`config.mk`:
```
export PLATFORM = asap7
export DESIGN_NAME = mp_add_seq_flat
export DESIGN_NICKNAME = d
export VERILOG_FILES = /design/src/rtl/mp_add_seq_if.sv /design/src/rtl/mp_add_seq.sv /design/src/flat_wrapper.sv
export SDC_FILE = /design/constraint.sdc
export NUM_CORES = 1
export LEC_CHECK = 0
export CAP_MARGIN = 10
export CORE_UTILIZATION = 63
export CORNER = BC
export CTS_CLUSTER_SIZE = 24
export DETAILED_ROUTE_END_ITERATION = 6
export DONT_BUFFER_PORTS = 1
export PLACE_DENSITY = 0.81
export SYNTH_ARGS = -nofsm -noshare
export SYNTH_HDL_FRONTEND = slang
export SYNTH_SLANG_ARGS = --single-unit
```
`constraint.sdc`:
```
# times in ps, capacitances in fF
create_clock -name clk -period 205 [get_ports clk]
set_input_delay 10.25 -clock clk [delete_from_list [all_inputs] [get_ports clk]]
set_output_delay 10.25 -clock clk [all_outputs]
set_load 2 [all_outputs]
```
`src/rtl/mp_add_seq_if.sv`:
```
// mp_add_seq_if: request/response handshake bundle for the multi-word sequential adder
interface mp_add_seq_if #(parameter int NWORDS = 4);
  logic in_valid;
  logic in_ready;
  logic [16*NWORDS-1:0] op_a;
  logic [16*NWORDS-1:0] op_b;
  logic op_cin;
  logic out_valid;
  logic out_ready;
  logic [16*NWORDS-1:0] sum;
  logic cout;
  modport master (output in_valid, op_a, op_b, op_cin, out_ready, input in_ready, out_valid, sum, cout);
  modport slave (input in_valid, op_a, op_b, op_cin, out_ready, output in_ready, out_valid, sum, cout);
endinterface

```
`src/rtl/mp_add_seq.sv`:
```
// mp_add_seq: multi-word adder that streams one 16-bit word per cycle through an external adder
module mp_add_seq #(parameter int NWORDS = 4) (
  input  logic clk,
  input  logic rst_n,
  mp_add_seq_if.slave bus,
  output logic [15:0] add_a,
  output logic [15:0] add_b,
  output logic add_cin,
  input  logic [15:0] add_s,
  input  logic add_cout
);
  localparam int IW = $clog2(NWORDS);
  typedef enum logic [1:0] {IDLE, RUN, DONE} state_t;
  state_t state, state_nx;
  logic [IW-1:0] idx;
  logic [16*NWORDS-1:0] a_r, b_r, sum_r;
  logic carry, cout_r;
  logic last;
  assign last = idx == IW'(NWORDS - 1);
  always_comb begin
    state_nx = state;
    if (state == IDLE && bus.in_valid) state_nx = RUN;
    else if (state == RUN && last) state_nx = DONE;
    else if (state == DONE && bus.out_ready) state_nx = IDLE;
  end
  // The external adder sees live data only while a word is being processed.
  always_comb begin
    bus.in_ready = state == IDLE;
    bus.out_valid = state == DONE;
    add_a = state == RUN ? a_r[16*idx +: 16] : 16'h0;
    add_b = state == RUN ? b_r[16*idx +: 16] : 16'h0;
    add_cin = state == RUN ? carry : 1'b0;
  end
  always_ff @(posedge clk or negedge rst_n) begin
    if (!rst_n) begin
      state <= IDLE;
      idx <= '0;
      carry <= 1'b0;
      a_r <= '0;
      b_r <= '0;
      sum_r <= '0;
      cout_r <= 1'b0;
    end else begin
      state <= state_nx;
      if (state == IDLE && bus.in_valid) begin
        a_r <= bus.op_a;
        b_r <= bus.op_b;
        carry <= bus.op_cin;
        idx <= '0;
      end
      if (state == RUN) begin
        sum_r[16*idx +: 16] <= add_s;
        carry <= add_cout;
        if (last) cout_r <= add_cout;
        else idx <= idx + 1'b1;
      end
    end
  end
  assign bus.sum = sum_r;
  assign bus.cout = cout_r;
endmodule

```
`src/flat_wrapper.sv`:
```
// flat-port wrapper written by rule: the top's interface ports become plain ports
module mp_add_seq_flat 
#(parameter int NWORDS = 4)
  (clk, rst_n, add_a, add_b, add_cin, add_s, add_cout, bus_in_valid, bus_op_a, bus_op_b, bus_op_cin, bus_out_ready, bus_in_ready, bus_out_valid, bus_sum, bus_cout);
  mp_add_seq_if #(.NWORDS(NWORDS)) bus_i ();
  input  logic clk;
  input  logic rst_n;
  output logic [15:0] add_a;
  output logic [15:0] add_b;
  output logic add_cin;
  input  logic [15:0] add_s;
  input  logic add_cout;
  input wire logic [$bits(bus_i.in_valid)-1:0] bus_in_valid;
  input wire logic [$bits(bus_i.op_a)-1:0] bus_op_a;
  input wire logic [$bits(bus_i.op_b)-1:0] bus_op_b;
  input wire logic [$bits(bus_i.op_cin)-1:0] bus_op_cin;
  input wire logic [$bits(bus_i.out_ready)-1:0] bus_out_ready;
  output wire logic [$bits(bus_i.in_ready)-1:0] bus_in_ready;
  output wire logic [$bits(bus_i.out_valid)-1:0] bus_out_valid;
  output wire logic [$bits(bus_i.sum)-1:0] bus_sum;
  output wire logic [$bits(bus_i.cout)-1:0] bus_cout;
  assign bus_i.in_valid = bus_in_valid;
  assign bus_i.op_a = bus_op_a;
  assign bus_i.op_b = bus_op_b;
  assign bus_i.op_cin = bus_op_cin;
  assign bus_i.out_ready = bus_out_ready;
  assign bus_in_ready = bus_i.in_ready;
  assign bus_out_valid = bus_i.out_valid;
  assign bus_sum = bus_i.sum;
  assign bus_cout = bus_i.cout;
  mp_add_seq #(.NWORDS(NWORDS)) u_core (.clk(clk), .rst_n(rst_n), .bus(bus_i), .add_a(add_a), .add_b(add_b), .add_cin(add_cin), .add_s(add_s), .add_cout(add_cout));
endmodule
```
# Word-level counts from Yosys, hierarchy flattened
# Index checks and enable logic that the tools add are counted.
[word_totals]
reg_bits = 198
out_inout_bits = 100
wordCells = 35
[op_classes]
add_sub_neg = 2
n_eq_ne = 3
n_shift = 4
n_mux = 12
n_reduce_logical = 7
[op_table]
columns = ["cell", "count"]
rows = [
  ["$shiftx 64x7->16", 2],
  ["$bwmux 64", 1],
  ["$shift 16x34->64 const A", 1],
  ["$shiftx 16x34->64", 1],
  ["$neg 6->34", 1],
  ["$mux 16", 2],
  ["$mux 2", 6],
  ["$eq 2x2->1 const B", 2],
  ["$logic_and 1x1->1", 3],
  ["$mux 1", 3],
  ["$reduce_bool 3->1", 1],
  ["$add 2x1->2 const B", 1],
  ["$eq 2x1->1 const B", 1],
  ["$logic_not 2->1", 1],
  ["$reduce_and 2->1", 1],
  ["$reduce_bool 2->1", 1],
]

# Longest topological paths before layout
# Gate-level depths: netlist of run 1.
[depth]
ltp_word = 5
mapped_depth = 6
depth_no_buf = 3

# Least setup slack after synthesis of run 1
# Ideal clock, no wire load.
[synth_path]
kind = "register to register"
from = "register u_core.state[0]"
to = "register u_core.sum_r[44] (netlist: u_core.bus.sum[44])"
t_arrival_ps = 146.6
required_ps = 190.4
setup_slack_ps = 43.7
stages_incl_launch_ff = 7
path_cell_list = "DFFASRHQNx1 > BUFx4f > INVx1 > BUFx3 > BUFx3 > AND5x1 > AO21x2"
[synth_via]
elab_chain_len = 1
[synth_lines]
columns = ["item", "line", "rtl"]
rows = [
  ["from (decl)", "mp_add_seq.sv:14", "state_t state, state_nx;"],
  ["from (signal assigned)", "mp_add_seq.sv:44", "state <= state_nx;"],
  ["$eq 2x1->1", "mp_add_seq.sv:51", "if (state == RUN) begin"],
  ["to (signal, indexed assignment)", "mp_add_seq.sv:52", "sum_r[16*idx +: 16] <= add_s;"],
  ["to (decl)", "mp_add_seq.sv:16", "logic [16*NWORDS-1:0] a_r, b_r, sum_r;"],
]
# No other way between the ends.
# A chain may end at the register's enable or synchronous reset.

# Final worst setup path of run 1
[layout_path]
from = "register u_core.idx[0]"
to = "output add_a[6]"
[layout_via]
elab_chain_len = 2
[layout_lines]
columns = ["item", "line", "rtl"]
rows = [
  ["from (decl)", "mp_add_seq.sv:15", "logic [IW-1:0] idx;"],
  ["from (signal assigned)", "mp_add_seq.sv:55", "else idx <= idx + 1'b1;"],
  ["$shiftx 64x7->16", "mp_add_seq.sv:30", "add_a = state == RUN ? a_r[16*idx +: 16] : 16'h0;"],
  ["$mux 16", "mp_add_seq.sv:30", ""],
  ["to (decl)", "flat_wrapper.sv:8", "output logic [15:0] add_a;"],
]
# No other way between the ends.

==> results of run 1 <==
-- through the flow --
stage / util (%) / std cells / worst slack [ps] / hold WS [ps]
floorplan: - / 1187 / 43.73 / -6.654
global placement: 67.88 / 1239 / 22.32 / 1.285
detailed placement: 67.88 / 1239 / 20.31 / 1.243
CTS: 81.43 / 1555 / -22.09 / -43.82
global route: 93.02 / 1893 / -31.21 / -21.15
finish: 93.02 / 1893 / -27.22 / -17.89
-- cell usage in the layout, fill, tap and decap left out, drive strengths merged --
master,count
AND2,66
AND3,5
AND4,1
AND5,48
AO21,178
AO22,1
AOI21,1
BUF,674
CKINVDC,3
DFFASRHQN,198
INV,141
NAND2,65
NAND3,1
NOR2,65
OA21,51
OA211,65
OAI21,1
OR2,1
OR4,3
OR5,17
TIEHI,198
-- flip-flops by register name (all words and copies together) (netlist names) --
name	cells
u_core.a_r	64
u_core.bus.cout	1
u_core.carry	1
u_core.state	2
u_core.bus.sum	64
u_core.b_r	64
u_core.idx	2
-- routing by layer --
| metal | global-route usage [%] | up-vias | part of all wire, % |
|---|---|---|---|
| M5 | 5.314 | 2 | 6.3 |
| M1 | - | 4691 | - |
| M7 | 0 | - | 0.097 |
| M2 | 31.54 | 7215 | 22 |
| M3 | 31.81 | 2230 | 52 |
| M4 | 5.062 | 326 | 19 |
| M6 | 0 | 2 | 0 |
-- worst register-to-register path, delay by kind of cell, from the launching register on --
family                 cells  stage delay (ps)
buffers and inverters      6               96
and+or+nand+nor            1               33
AOI/OAI and AO/OA          1               11
DFF                        1               49
-- where the power goes --
group	switching (mW)	total (mW)	internal, mW
Combinational	2.55	5.14	2.60
Clock	0.601	1.20	0.597
Sequential	0.458	2.92	2.46
-- repair_timing --
item                                    4_1_cts  5_1_grt
endpoints found under the setup margin       32       76
hold buffers                                261      316
hold endpoints to repair                    396      231
setup buffers                                11       16
gates cloned                                 12        5
pin swaps                                    21       15
-- how the worst max path moves through the flow --
stage | startpoint | to | slack (ps) | cells after the start
2_1_floorplan | u_core.state[0] | u_core.bus.sum[44] | 44 | 6
3_3_place_gp | u_core.state[0] | u_core.bus.sum[38] | 22 | 4
3_5_place_dp | u_core.state[0] | u_core.bus.sum[7] | 20 | 4
4_1_cts | u_core.idx[0] | add_a[6] | -22 | 6
5_1_grt | u_core.idx[0] | add_a[6] | -31 | 6
6_report | u_core.idx[0] | add_a[6] | -27 | 6
-- layout make-up --
cell class / instances / area, µm² / area share (%)
sequential: 198 / 75.06 / 36.20
multi-input combinational: 569 / 56.28 / 27.14
timing repair buffer: 652 / 52.39 / 25.26
tie: 198 / 8.661 / 4.177
inverter: 134 / 5.949 / 2.869
clock buffer: 22 / 4.155 / 2.004
tap: 110 / 3.208 / 1.547
clock inverter: 10 / 1.662 / 0.8016
-- cell families (layout without fill, tap and decap cells) --
| logic type | after synthesis | count (layout) |
|---|---|---|
| AOI/OAI and AO/OA | 297 | 297 |
| and+or+nand+nor | 271 | 272 |
| buffers and inverters | 223 | 818 |
| DFF | 198 | 198 |
| other | 1 | 198 |
==> report_table.html, run 1 <==
<table>
<tr><th>Metric</th><th>Value</th></tr>
<tr><th colspan="2">Worst setup path</th></tr>
<tr><td>Critical path start-end classification</td><td>reg2out</td></tr>
<tr><td>Crit path arrival time</td><td>222 ps</td></tr>
<tr><td>Number of cell instances on the worst register-to-register path</td><td>8</td></tr>
<tr><td>Element type at the critical path end</td><td>output port</td></tr>
<tr><td>Worst flop-to-flop path endpoint</td><td>u_core.bus.sum[10]</td></tr>
<tr><td>Slowest cell on crit path</td><td>DFFASRHQNx1_ASAP7_75t_R</td></tr>
<tr><td>Startpoint kind of the worst setup timing path</td><td>flip-flop</td></tr>
<tr><td>Worst-path fanout max</td><td>6</td></tr>
<tr><td>Family with the most delay on the worst path</td><td>buffers and inverters</td></tr>
<tr><td>Critical-path cell list</td><td>BUFx3, BUFx6f, BUFx16f, NAND2x2, OA211x2, OA21x2</td></tr>
<tr><td>Beginning of the worst register-to-register path</td><td>u_core.idx[0]</td></tr>
<tr><td>Buffers and inverters on the worst path</td><td>3</td></tr>
<tr><td>Critical Path RT</td><td>195 ps</td></tr>
<tr><td>Worst R2R Setup Slack</td><td>2 ps</td></tr>
<tr><td>Slowest stage delay, CP</td><td>49 ps</td></tr>
<tr><th colspan="2">Detailed routing</th></tr>
<tr><td>Routed length per placed instance</td><td>2.726 µm</td></tr>
<tr><td>Violation count after the first detailed-route iteration</td><td>497</td></tr>
<tr><td>Via count</td><td>14466</td></tr>
<tr><td>M2 wire length</td><td>1142 µm</td></tr>
<tr><td>Routed M3 length</td><td>2689 µm</td></tr>
<tr><td>First-pass iteration count of the detailed router</td><td>4</td></tr>
<tr><td>ANT nets after route</td><td>0</td></tr>
<tr><td>Wire length after detailed routing</td><td>5161 µm</td></tr>
<tr><td>M4 WL post-DR</td><td>998 µm</td></tr>
<tr><td>Vias per cell</td><td>7.642</td></tr>
<tr><td>Residual DRC count</td><td>0</td></tr>
<tr><th colspan="2">Synthesis</th></tr>
<tr><td>Combinational family with the most area after synthesis</td><td>compound AO/OA/AOI/OAI gates</td></tr>
<tr><td>Share of the synthesized area in compound gates (AO/OA/AOI/OAI)</td><td>20.18%</td></tr>
<tr><td>Synth top cells by count</td><td>DFFASRHQNx1_ASAP7_75t_R, AO21x1_ASAP7_75t_R, INVx1_ASAP7_75t_R</td></tr>
<tr><td>Most instantiated library cell after synthesis</td><td>DFFASRHQNx1_ASAP7_75t_R</td></tr>
<tr><td>Count of unique library cells instantiated by Yosys</td><td>26</td></tr>
<tr><td>Synth area leader</td><td>DFFASRHQNx1_ASAP7_75t_R</td></tr>
<tr><td>Mean Syn Cell Area</td><td>0.1445 µm²</td></tr>
<tr><td>Number of warnings reported in the yosys synthesis log</td><td>1</td></tr>
<tr><td>Seq cells post-synth</td><td>198</td></tr>
<tr><td>Xor-xnor portion of the synthesized cell area</td><td>0%</td></tr>
<tr><td>Simple-gate share of the synthesized area</td><td>18.00%</td></tr>
<tr><td>Count of mapped cells out of synthesis</td><td>990</td></tr>
<tr><td>Ys flop type</td><td>DFFASRHQNx1_ASAP7_75t_R</td></tr>
<tr><td>Proportion of synthesized flip-flops having asynchronous set or reset</td><td>100.0%</td></tr>
<tr><td>Portion of the post-synthesis area used by sequential elements</td><td>52.47%</td></tr>
<tr><td>Largest cells by area after synthesis</td><td>DFFASRHQNx1_ASAP7_75t_R, AO21x1_ASAP7_75t_R, OA211x2_ASAP7_75t_R</td></tr>
<tr><td>Proportion of netlist area held by the largest area contributor</td><td>52.47%</td></tr>
<tr><td>Post-synthesis instance area</td><td>143.0 µm²</td></tr>
<tr><td>Fraction of the mapped netlist area in adder cells</td><td>0%</td></tr>
<tr><th colspan="2">Clock tree</th></tr>
<tr><td>Bufs on Longest Clock Path</td><td>2</td></tr>
<tr><td>TritonCTS clock tree</td><td>built</td></tr>
<tr><td>Clock-pin slew of the registers on the worst-case setup and hold paths</td><td>17 ps</td></tr>
<tr><td>Clk sinks</td><td>198</td></tr>
<tr><td>CTS root buf</td><td>BUFx4_ASAP7_75t_R</td></tr>
<tr><td>Inserted Clock Buffers</td><td>17</td></tr>
<tr><td>Source-to-sink clock delay at the later pin of the worst-skew pair</td><td>64 ps</td></tr>
<tr><td>H-tree level count</td><td>4</td></tr>
<tr><th colspan="2">Power</th></tr>
<tr><td>Worst-case vdd ir drop</td><td>17.79 mV</td></tr>
<tr><td>Design Power</td><td>9.263 mW</td></tr>
<tr><td>Standby leakage power</td><td>105.7 nW</td></tr>
<tr><td>Total power divided by cell area</td><td>44670 mW/mm²</td></tr>
<tr><th colspan="2">Final layout</th></tr>
<tr><td>Final cell area excluding filler cells</td><td>207.4 µm²</td></tr>
<tr><td>Count of inserted antenna diode cells</td><td>0</td></tr>
<tr><td>Ratio of cells with drive above 1 in the final layout</td><td>50.93%</td></tr>
<tr><td>Nets</td><td>1920</td></tr>
<tr><td>Count of fill cells added during filler insertion</td><td>550</td></tr>
<tr><td>Area delta synth-&gt;final</td><td>44.96%</td></tr>
<tr><th colspan="2">Timing</th></tr>
<tr><td>Number of endpoints failing setup at the final stage</td><td>32</td></tr>
<tr><td>Count of final max-slew check failures</td><td>0</td></tr>
<tr><td>Endpoints failing hold</td><td>146</td></tr>
<tr><td>Final worst setup slack</td><td>-27.22 ps</td></tr>
<tr><td>Setup repair after global routing missed its margin</td><td>yes</td></tr>
<tr><td>Max Clock Skew</td><td>4.149 ps</td></tr>
<tr><td>Max transition margin</td><td>44.89%</td></tr>
<tr><td>Highest achievable clock rate</td><td>4306 MHz</td></tr>
<tr><td>Hold Worst Slack</td><td>-17.89 ps</td></tr>
<tr><td>Period utilization</td><td>113.3%</td></tr>
<tr><td>Sum of negative setup slack</td><td>-769.7 ps</td></tr>
<tr><td>Slew of the pin with the lowest slew margin</td><td>176.4 ps</td></tr>
<tr><td>Final period demand of the worst path</td><td>232.2 ps</td></tr>
<tr><th colspan="2">Floorplan</th></tr>
<tr><td>DIE AREA</td><td>291.3 µm²</td></tr>
<tr><td>Number of placed I/O pins</td><td>250</td></tr>
<tr><td>Site Rows</td><td>55</td></tr>
<tr><td>Area inside the core boundary</td><td>222.9 µm²</td></tr>
<tr><td>Die Wd</td><td>17.07 µm</td></tr>
<tr><td>Vertical die dimension</td><td>17.07 µm</td></tr>
<tr><td>Starting density of the core</td><td>64.17%</td></tr>
<tr><th colspan="2">Placement</th></tr>
<tr><td>HPWL Detailed</td><td>2144 µm</td></tr>
<tr><td>GP Congestion</td><td>0.5593</td></tr>
<tr><td>Placed inst area</td><td>151.3 µm²</td></tr>
<tr><td>Port Buffer Count</td><td>0</td></tr>
<tr><th colspan="2">Global routing</th></tr>
<tr><td>Via count of the first global-routing pass</td><td>10591</td></tr>
<tr><td>Wire length of the first global-routing pass</td><td>5499 µm</td></tr>
<tr><td>Maximum number of pins on one net before global-route repair</td><td>151</td></tr>
<tr><td>Global route total overflow</td><td>0</td></tr>
<tr><td>Overall fraction of global-route tracks in use</td><td>14.98%</td></tr>
<tr><th colspan="2">Hold path</th></tr>
<tr><td>Hold Path End</td><td>u_core.b_r[12]</td></tr>
<tr><td>Kind of path behind the tightest hold check</td><td>in2reg</td></tr>
<tr><td>Hold Path Origin</td><td>bus_op_b[12]</td></tr>
<tr><td>Hold Path Stages</td><td>4</td></tr>
<tr><th colspan="2">Run</th></tr>
<tr><td>Max capacitance violation total</td><td>0</td></tr>
<tr><th colspan="2">Status</th></tr>
<tr><td>Run status</td><td>finished with violations</td></tr>
<tr><td>Violated checks</td><td>negative hold slack, negative setup slack</td></tr>
</table>
Power figures use the tool's default switching activity.
==> run 2: changes to the inputs <==
--- a/config.mk
+++ b/config.mk
@@ -6,12 +6,14 @@
 export NUM_CORES = 1
 export LEC_CHECK = 0
 export CAP_MARGIN = 10
-export CORE_UTILIZATION = 63
+export CELL_PAD_IN_SITES_DETAIL_PLACEMENT = 0
+export CELL_PAD_IN_SITES_GLOBAL_PLACEMENT = 2
+export CORE_UTILIZATION = 42
 export CORNER = BC
 export CTS_CLUSTER_SIZE = 24
 export DETAILED_ROUTE_END_ITERATION = 6
 export DONT_BUFFER_PORTS = 1
-export PLACE_DENSITY = 0.81
+export PLACE_DENSITY_LB_ADDON = 0.1
 export SYNTH_ARGS = -nofsm -noshare
 export SYNTH_HDL_FRONTEND = slang
 export SYNTH_SLANG_ARGS = --single-unit
==> run 2 against run 1 <==
  * The flow still finishes with violations (negative hold slack, negative setup slack)
  * Fmax rose by 1.2%
  * Clock power is essentially flat
  * Power fell by 7.1%
  * Sequential share of layout area grew 0.38 points
  * Critical path depth shrank 1
  * Design area fell by 1.0%
  * Sequential power shrank 3%
  * Flip-flop and latch count did not move
  * Non-clock buffer count shrank 1
  * Clock skew down 0.31 ps
  * Die area rose by 44%
  * Global-route usage is 4.3 points lower
  * Largest power group unchanged
  * Highest routed layer is now M5
==> report_table.html, run 2 (synthesized netlist as in run 1, its figures left out) <==
<table>
<tr><th>Metric</th><th>Value</th></tr>
<tr><th colspan="2">Status</th></tr>
<tr><td>Run status</td><td>finished with violations</td></tr>
<tr><td>Violated checks</td><td>negative hold slack, negative setup slack</td></tr>
<tr><th colspan="2">Timing</th></tr>
<tr><td>Max Clock Skew</td><td>3.840 ps (-0.3089 ps)</td></tr>
<tr><td>Slew of the pin with the lowest slew margin</td><td>245.9 ps (+69.59 ps)</td></tr>
<tr><td>Count of final max-slew check failures</td><td>0 (unchanged)</td></tr>
<tr><td>Number of endpoints failing setup at the final stage</td><td>32 (unchanged)</td></tr>
<tr><td>Final period demand of the worst path</td><td>229.5 ps (-2.684 ps)</td></tr>
<tr><td>Hold Worst Slack</td><td>-27.45 ps (-9.565 ps)</td></tr>
<tr><td>Final worst setup slack</td><td>-24.54 ps (+2.684 ps)</td></tr>
<tr><td>Endpoints failing hold</td><td>93 (-36%)</td></tr>
<tr><td>Highest achievable clock rate</td><td>4357 MHz (+1.2%)</td></tr>
<tr><td>Setup repair after global routing missed its margin</td><td>yes</td></tr>
<tr><td>Max transition margin</td><td>23.14% (-22 points)</td></tr>
<tr><td>Period utilization</td><td>112.0% (-1.3 points)</td></tr>
<tr><th colspan="2">Floorplan</th></tr>
<tr><td>Area inside the core boundary</td><td>338.1 µm² (+52%)</td></tr>
<tr><td>DIE AREA</td><td>418.4 µm² (+44%)</td></tr>
<tr><td>Number of placed I/O pins</td><td>250 (unchanged)</td></tr>
<tr><td>Vertical die dimension</td><td>20.45 µm (+20%)</td></tr>
<tr><td>Die Wd</td><td>20.45 µm (+20%)</td></tr>
<tr><td>Starting density of the core</td><td>42.31% (-22 points)</td></tr>
<tr><td>Site Rows</td><td>68 (+24%)</td></tr>
<tr><th colspan="2">Power</th></tr>
<tr><td>Net switching power</td><td>3.116 mW (-14%)</td></tr>
<tr><td>Total power divided by cell area</td><td>41930 mW/mm² (-6.1%)</td></tr>
<tr><td>Proportion of power drawn by flip-flops and latches</td><td>32.8% (+1.3 points)</td></tr>
<tr><td>Worst-case vdd ir drop</td><td>9.723 mV (-45%)</td></tr>
<tr><td>Part of the total power dissipated in combinational logic</td><td>53.5% (-2.0 points)</td></tr>
<tr><td>Clk pwr share</td><td>13.7% (+0.8 points)</td></tr>
<tr><td>P_int</td><td>5.489 mW (-2.9%)</td></tr>
<tr><td>Standby leakage power</td><td>102.8 nW (-2.8%)</td></tr>
<tr><td>Switching part of the total</td><td>36.21% (-2.7 points)</td></tr>
<tr><th colspan="2">Worst setup path</th></tr>
<tr><td>Crit path arrival time</td><td>219 ps (-3 ps)</td></tr>
<tr><td>Critical-path cell list</td><td>BUFx6f, BUFx6f, NAND2x1, OA211x2, OA21x2</td></tr>
<tr><td>Buffers and inverters on the worst path</td><td>2 (-1)</td></tr>
<tr><td>Crit path capture</td><td>add_a[14]</td></tr>
<tr><td>Beginning of the worst register-to-register path</td><td>u_core.state[0]</td></tr>
<tr><td>Most prevalent standard cell on the critical path</td><td>BUFx6f_ASAP7_75t_R</td></tr>
<tr><td>Worst-path fanout max</td><td>13 (+7)</td></tr>
<tr><td>Critical Path RT</td><td>195 ps (about the same)</td></tr>
<tr><td>Family with the most delay on the worst path</td><td>compound AO/OA/AOI/OAI gates</td></tr>
<tr><td>Critical path start-end classification</td><td>reg2out</td></tr>
<tr><td>Slowest cell on crit path</td><td>DFFASRHQNx1_ASAP7_75t_R</td></tr>
<tr><td>Worst flop-to-flop path endpoint</td><td>u_core.a_r[20]</td></tr>
<tr><td>Startpoint kind of the worst setup timing path</td><td>flip-flop</td></tr>
<tr><td>Instance count on the critical path</td><td>5 (-1)</td></tr>
<tr><td>Slowest stage delay, CP</td><td>46 ps (-3 ps)</td></tr>
<tr><td>Element type at the critical path end</td><td>output port</td></tr>
<tr><td>Worst R2R Setup Slack</td><td>0.6 ps (about the same)</td></tr>
<tr><td>Number of cell instances on the worst register-to-register path</td><td>6 (-2)</td></tr>
<tr><td>Timing startpoint of the critical path</td><td>u_core.idx[0]</td></tr>
<tr><th colspan="2">Clock tree</th></tr>
<tr><td>Clock-pin slew of the registers on the worst-case setup and hold paths</td><td>13 ps (-4 ps)</td></tr>
<tr><td>Bufs on Longest Clock Path</td><td>2 (unchanged)</td></tr>
<tr><td>Inserted Clock Buffers</td><td>17 (unchanged)</td></tr>
<tr><td>Clk sinks</td><td>198 (unchanged)</td></tr>
<tr><td>H-tree level count</td><td>4 (unchanged)</td></tr>
<tr><td>TritonCTS clock tree</td><td>built</td></tr>
<tr><td>CTS root buf</td><td>BUFx4_ASAP7_75t_R</td></tr>
<tr><td>Source-to-sink clock delay at the later pin of the worst-skew pair</td><td>64 ps (about the same)</td></tr>
<tr><th colspan="2">Final layout</th></tr>
<tr><td>Final core utilization</td><td>60.70% (-32 points)</td></tr>
<tr><td>Nets</td><td>1921 (+0.052%)</td></tr>
<tr><td>Area delta synth-&gt;final</td><td>43.47%</td></tr>
<tr><td>Highest-count cells in the layout ignoring fill and taps</td><td>BUFx2_ASAP7_75t_R, DFFASRHQNx1_ASAP7_75t_R, TIEHIx1_ASAP7_75t_R, AO21x1_ASAP7_75t_R, INVx1_ASAP7_75t_R</td></tr>
<tr><td>Final cell area excluding filler cells</td><td>205.2 µm² (-1.0%)</td></tr>
<tr><td>Most common cell after layout, fill and taps aside</td><td>BUFx2_ASAP7_75t_R</td></tr>
<tr><td>Ratio of cells with drive above 1 in the final layout</td><td>49.58% (-1.3 points)</td></tr>
<tr><td>Count of inserted antenna diode cells</td><td>0 (unchanged)</td></tr>
<tr><th colspan="2">Global routing</th></tr>
<tr><td>Overall fraction of global-route tracks in use</td><td>10.70% (-4.3 points)</td></tr>
<tr><td>Maximum number of pins on one net before global-route repair</td><td>137 (-9.3%)</td></tr>
<tr><td>Via count of the first global-routing pass</td><td>10076 (-4.9%)</td></tr>
<tr><td>Global route total overflow</td><td>0 (unchanged)</td></tr>
<tr><td>Wire length of the first global-routing pass</td><td>5506 µm (+0.13%)</td></tr>
<tr><th colspan="2">Placement</th></tr>
<tr><td>Port Buffer Count</td><td>0 (unchanged)</td></tr>
<tr><td>HPWL Detailed</td><td>2362 µm (+10%)</td></tr>
<tr><td>Post-place setup slack</td><td>18.00 ps (-2.315 ps)</td></tr>
<tr><td>GP Congestion</td><td>0.5591 (about the same)</td></tr>
<tr><td>Placed inst area</td><td>152.4 µm² (+0.73%)</td></tr>
<tr><th colspan="2">Detailed routing</th></tr>
<tr><td>Via count</td><td>12739 (-12%)</td></tr>
<tr><td>First-pass iteration count of the detailed router</td><td>4 (unchanged)</td></tr>
<tr><td>Violation count after the first detailed-route iteration</td><td>188 (-62%)</td></tr>
<tr><td>Wire length after detailed routing</td><td>4067 µm (-21%)</td></tr>
<tr><td>Vias per cell</td><td>6.645 (-13%)</td></tr>
<tr><td>M2 wire length</td><td>1409 µm (+23%)</td></tr>
<tr><td>Residual DRC count</td><td>0 (unchanged)</td></tr>
<tr><td>Routed M3 length</td><td>2034 µm (-24%)</td></tr>
<tr><td>Routed length per placed instance</td><td>2.122 µm (-22%)</td></tr>
<tr><td>ANT nets after route</td><td>0 (unchanged)</td></tr>
<tr><td>M4 WL post-DR</td><td>437 µm (-56%)</td></tr>
<tr><th colspan="2">Hold path</th></tr>
<tr><td>Kind of path behind the tightest hold check</td><td>in2reg</td></tr>
<tr><th colspan="2">Run</th></tr>
<tr><td>Max capacitance violation total</td><td>0 (unchanged)</td></tr>
</table>
run 2: changes by cell type in the layout (fill, tap and decap cells not counted), moves of 3 or more:
cell                 previous run  this run
BUFx3_ASAP7_75t_R              35        29
BUFx2_ASAP7_75t_R             578       589
INVx4_ASAP7_75t_R               6         1
BUFx6f_ASAP7_75t_R             18        25
NAND2x1_ASAP7_75t_R            43        64
BUFx8_ASAP7_75t_R               2         5
NAND2x2_ASAP7_75t_R            22         1
BUFx10_ASAP7_75t_R             22        16
run 2: worst min path at each step:
stage	start	endpoint	slack [ps]	depth (start not counted)
3_3_place_gp	rst_n	u_core.b_r[52]	2	0
5_1_grt	bus_op_a[55]	u_core.a_r[55]	-32	3
6_report	bus_op_a[55]	u_core.a_r[55]	-27	3
2_1_floorplan	rst_n	u_core.a_r[0]	-7	0
3_5_place_dp	rst_n	u_core.b_r[52]	1	0
4_1_cts	bus_op_a[36]	u_core.a_r[36]	-46	2
run 2: through the flow:
step                      hold slack (ps)  power [mW]  setup TNS (ps)  cells
after floorplan                    -6.654       6.089               0   1187
after global placement              1.638       6.395               0   1267
after detailed placement            1.228       6.406               0   1267
after CTS                          -46.00       8.055          -692.3   1578
after global routing               -32.14       8.877           -1012   1917
final                              -27.45       8.606          -639.3   1917
run 2: metal layers:
metal	vias up	share of wire [%]	GRT usage, %
M7	-	0	0
M6	0	0	0
M5	0	4.6	3.681
M4	167	11	3.908
M3	890	50	21.40
M2	6989	35	23.68
M1	4693	-	-
run 2: final cells by class:
| type | instances | area (µm²) |
|---|---|---|
| repair inverters | 1 | 0.05832 |
| multi-input cells | 570 | 55.20 |
| repair buffers | 651 | 51.18 |
| clock inverters | 1 | 0.08748 |
| fillers | 1821 | 132.9 |
| flip-flops and latches | 198 | 75.06 |
| inverters | 134 | 5.963 |
| clock buffers | 28 | 5.059 |
| well taps | 136 | 3.966 |
| tie cells | 198 | 8.661 |
run 2: what timing repair did:
action | 4_1_cts | 5_1_grt
setup buffers | 9 | 13
cloned | 8 | 5
pin swaps | 1 | 8
hold buffers | 265 | 320
hold endpoints to repair | 396 | 179
endpoints found under the setup margin | 34 | 94
run 2: power groups by stage:
stage          logic, mW  registers (mW)  clock network [mW]
2_1_floorplan       3.27            2.82                   0
3_3_place_gp        3.55            2.85                   0
3_5_place_dp        3.56            2.85                   0
4_1_cts             4.04            2.82                1.20
5_1_grt             4.79            2.85                1.23
6_report            4.60            2.82                1.18
run 2: worst register-to-register path: stages, from the launching register on:
cell and delay (ps):
DFFASRHQNx1_ASAP7_75t_R 44, BUFx3_ASAP7_75t_R 22, AND3x4_ASAP7_75t_R 31, BUFx6f_ASAP7_75t_R 26, AND2x2_ASAP7_75t_R 43, BUFx2_ASAP7_75t_R 13
AO21x1_ASAP7_75t_R 11
==> run 3: changes to the inputs <==
--- a/config.mk
+++ b/config.mk
@@ -8,7 +8,7 @@
 export CAP_MARGIN = 10
 export CELL_PAD_IN_SITES_DETAIL_PLACEMENT = 0
 export CELL_PAD_IN_SITES_GLOBAL_PLACEMENT = 2
-export CORE_UTILIZATION = 42
+export CORE_UTILIZATION = 45
 export CORNER = BC
 export CTS_CLUSTER_SIZE = 24
 export DETAILED_ROUTE_END_ITERATION = 6
==> constraint.sdc (replaced) <==
# times in ps, capacitances in fF
create_clock -name clk -period 270 [get_ports clk]
set_input_delay 13.5 -clock clk [delete_from_list [all_inputs] [get_ports clk]]
set_output_delay 13.5 -clock clk [all_outputs]
set_load 2 [all_outputs]
==> run 3 against run 2 <==
  * The run ends with negative hold slack unresolved
  * Via count down 2.7%
  * Flip-flop and latch count is the same
  * Register-to-register slack gained 41 ps
  * Worst setup slack better by 37 ps
  * Clock skew decreased by 0.31 ps
  * Routed wire length decreased by 3.6%
  * Clock power fell by 24%
  * Global-route usage is 0.18 points higher
  * Clock-buffer cell count decreased by 6
  * First-iteration DRC count up 92%
==> report_table.html, run 3 (synthesized netlist as in run 1, its figures left out) <==
<table>
<tr><th>Metric</th><th>Value</th></tr>
<tr><th colspan="2">Detailed routing</th></tr>
<tr><td>Vias per cell</td><td>6.687 (+0.63%)</td></tr>
<tr><td>Residual DRC count</td><td>0 (unchanged)</td></tr>
<tr><td>Via count</td><td>12398 (-2.7%)</td></tr>
<tr><td>ANT nets after route</td><td>0 (unchanged)</td></tr>
<tr><td>First-pass iteration count of the detailed router</td><td>4 (unchanged)</td></tr>
<tr><td>Wire length after detailed routing</td><td>3921 µm (-3.6%)</td></tr>
<tr><td>Violation count after the first detailed-route iteration</td><td>361 (+92%)</td></tr>
<tr><td>Routed length per placed instance</td><td>2.115 µm (-0.31%)</td></tr>
<tr><th colspan="2">Timing</th></tr>
<tr><td>Endpoints failing hold</td><td>82 (-12%)</td></tr>
<tr><td>Number of endpoints failing setup at the final stage</td><td>0 (-100%)</td></tr>
<tr><td>Period utilization</td><td>95.20%</td></tr>
<tr><td>Highest achievable clock rate</td><td>3890 MHz</td></tr>
<tr><td>Hold Worst Slack</td><td>-26.66 ps (+0.7948 ps)</td></tr>
<tr><td>Sum of negative setup slack</td><td>0 ps (+639.3 ps)</td></tr>
<tr><td>Setup repair after global routing missed its margin</td><td>no</td></tr>
<tr><td>Final period demand of the worst path</td><td>257.1 ps</td></tr>
<tr><td>Slew of the pin with the lowest slew margin</td><td>204.5 ps (-41.40 ps)</td></tr>
<tr><td>Count of final max-slew check failures</td><td>0 (unchanged)</td></tr>
<tr><td>Max transition margin</td><td>36.08% (+13 points)</td></tr>
<tr><td>Max Clock Skew</td><td>3.530 ps (-0.3102 ps)</td></tr>
<tr><th colspan="2">Status</th></tr>
<tr><td>Run status</td><td>finished with violations</td></tr>
<tr><td>Violated checks</td><td>negative hold slack</td></tr>
<tr><th colspan="2">Final layout</th></tr>
<tr><td>Count of inserted antenna diode cells</td><td>0 (unchanged)</td></tr>
<tr><td>Most common cell after layout, fill and taps aside</td><td>BUFx2_ASAP7_75t_R</td></tr>
<tr><td>Nets</td><td>1861 (-3.1%)</td></tr>
<tr><td>Ratio of cells with drive above 1 in the final layout</td><td>47.74% (-1.8 points)</td></tr>
<tr><td>Final cell area excluding filler cells</td><td>198.9 µm² (-3.1%)</td></tr>
<tr><td>Area occupied by multi-input gates</td><td>54.92 µm² (-0.50%)</td></tr>
<tr><td>Count of fill cells added during filler insertion</td><td>1664 (-8.6%)</td></tr>
<tr><td>Highest-count cells in the layout ignoring fill and taps</td><td>BUFx2_ASAP7_75t_R, DFFASRHQNx1_ASAP7_75t_R, TIEHIx1_ASAP7_75t_R, AO21x1_ASAP7_75t_R, INVx1_ASAP7_75t_R</td></tr>
<tr><td>Post-route insts no fill</td><td>1854 (-3.3%)</td></tr>
<tr><td>Register area</td><td>75.06 µm² (unchanged)</td></tr>
<tr><td>Area delta synth-&gt;final</td><td>39.04%</td></tr>
<tr><th colspan="2">Floorplan</th></tr>
<tr><td>DIE AREA</td><td>393.2 µm² (-6.0%)</td></tr>
<tr><td>Starting density of the core</td><td>45.88% (+3.6 points)</td></tr>
<tr><td>Area inside the core boundary</td><td>311.8 µm² (-7.8%)</td></tr>
<tr><td>Number of placed I/O pins</td><td>250 (unchanged)</td></tr>
<tr><td>Site Rows</td><td>65 (-4.4%)</td></tr>
<tr><td>Die Wd</td><td>19.83 µm (-3.1%)</td></tr>
<tr><td>Vertical die dimension</td><td>19.83 µm (-3.1%)</td></tr>
<tr><th colspan="2">Global routing</th></tr>
<tr><td>Via count of the first global-routing pass</td><td>9878 (-2.0%)</td></tr>
<tr><td>Overall fraction of global-route tracks in use</td><td>10.88% (+0.18 points)</td></tr>
<tr><td>Maximum number of pins on one net before global-route repair</td><td>163 (+19%)</td></tr>
<tr><td>Global route total overflow</td><td>0 (unchanged)</td></tr>
<tr><td>Wire length of the first global-routing pass</td><td>5338 µm (-3.1%)</td></tr>
<tr><th colspan="2">Power</th></tr>
<tr><td>Worst-case vdd ir drop</td><td>8.765 mV (-9.8%)</td></tr>
<tr><td>Design Power</td><td>6.622 mW (-23%)</td></tr>
<tr><td>Total power divided by cell area</td><td>33290 mW/mm² (-21%)</td></tr>
<tr><td>Standby leakage power</td><td>96.70 nW (-5.9%)</td></tr>
<tr><th colspan="2">Clock tree</th></tr>
<tr><td>H-tree level count</td><td>4 (unchanged)</td></tr>
<tr><td>Clock-pin slew of the registers on the worst-case setup and hold paths</td><td>15 ps (+2 ps)</td></tr>
<tr><td>Source-to-sink clock delay at the later pin of the worst-skew pair</td><td>63 ps (about the same)</td></tr>
<tr><td>Inserted Clock Buffers</td><td>17 (unchanged)</td></tr>
<tr><td>CTS root buf</td><td>BUFx4_ASAP7_75t_R</td></tr>
<tr><td>Bufs on Longest Clock Path</td><td>2 (unchanged)</td></tr>
<tr><td>TritonCTS clock tree</td><td>built</td></tr>
<tr><td>Clk sinks</td><td>198 (unchanged)</td></tr>
<tr><th colspan="2">Run</th></tr>
<tr><td>Max capacitance violation total</td><td>0 (unchanged)</td></tr>
<tr><th colspan="2">Worst setup path</th></tr>
<tr><td>Startpoint kind of the worst setup timing path</td><td>flip-flop</td></tr>
<tr><td>Worst R2R Setup Slack</td><td>41 ps (+41 ps)</td></tr>
<tr><td>Worst-path fanout max</td><td>50 (+37)</td></tr>
<tr><td>Crit path arrival time</td><td>244 ps (+24 ps)</td></tr>
<tr><td>Critical Path RT</td><td>257 ps (+62 ps)</td></tr>
<tr><td>Critical path start-end classification</td><td>reg2out</td></tr>
<tr><td>Element type at the critical path end</td><td>output port</td></tr>
<tr><th colspan="2">Placement</th></tr>
<tr><td>Inst Count DP</td><td>1250 (-1.3%)</td></tr>
<tr><td>Port Buffer Count</td><td>0 (unchanged)</td></tr>
<tr><td>HPWL Detailed</td><td>2313 µm (-2.1%)</td></tr>
<tr><td>Placed inst area</td><td>150.5 µm² (-1.2%)</td></tr>
<tr><td>GP Congestion</td><td>0.5687 (+1.7%)</td></tr>
<tr><th colspan="2">Hold path</th></tr>
<tr><td>Kind of path behind the tightest hold check</td><td>in2reg</td></tr>
</table>
run 3: cell count changes in the layout (fill, tap and decap cells not counted), sizes merged:
cell,before,now
BUF,679,616
OR4,4,3
CKINVDC,0,2
AND3,5,4
INV,136,142
run 3: metal layers:
metal  global-route usage [%]  vias to the layer above  wire, µm
M1                          -                     4572         -
M2                      24.24                     6727      1362
M3                      21.24                      948      1970
M4                      4.560                      151       447
M5                      3.619                        0       141
M6                          0                        0         0
M7                          0                        -         0
run 3: cell type report:
| cell class | instances | area share (%) |
|---|---|---|
| Inverter | 134 | 2.962 |
| Tie cell | 198 | 4.355 |
| Tap cell | 130 | 1.906 |
| Sequential cell | 198 | 37.74 |
| Multi-Input combinational cell | 568 | 27.62 |
| Clock buffer | 22 | 2.111 |
| Timing Repair Buffer | 594 | 22.60 |
| Clock inverter | 10 | 0.7111 |
run 3: power breakdown:
part	internal (mW)	switching (mW)	total (mW)
logic	1.85	1.72	3.58
registers	1.87	0.277	2.15
clock network	0.456	0.442	0.898
run 3: worst paths after layout:
kind	cells past startpoint	start	to
max	5	u_core.idx[0]	add_a[0]
min	3	bus_op_a[9]	u_core.a_r[9]
max reg2reg	6	u_core.state[0]	u_core.bus.sum[30]
min reg2reg	2	u_core.bus.sum[13]	u_core.bus.sum[13]
max in group asynchronous	6	rst_n	u_core.b_r[32]
min in group asynchronous	4	rst_n	u_core.a_r[9]
run 3: timing repair:
item	4_1_cts	5_1_grt
setup endpoints to repair	22	17
setup buffers	0	1
hold endpoints to repair	396	200
hold buffers	258	310
cloned	0	1
run 3: through the flow:
| stage | setup WS [ps] | util, % |
|---|---|---|
| floorplan | 108.7 | - |
| global placement | 59.94 | 48.28 |
| detailed placement | 57.47 | 48.28 |
| CTS | 0.3137 | 56.18 |
| global route | 5.072 | 63.79 |
| finish | 12.95 | 63.79 |
run 3: worst max-delay path: stages (launching register included):
cell and delay, ps:
DFFASRHQNx1_ASAP7_75t_R 46, BUFx10_ASAP7_75t_R 30, BUFx6f_ASAP7_75t_R 27, NAND2x1_ASAP7_75t_R 17
OA211x2_ASAP7_75t_R 22, OA21x2_ASAP7_75t_R 18
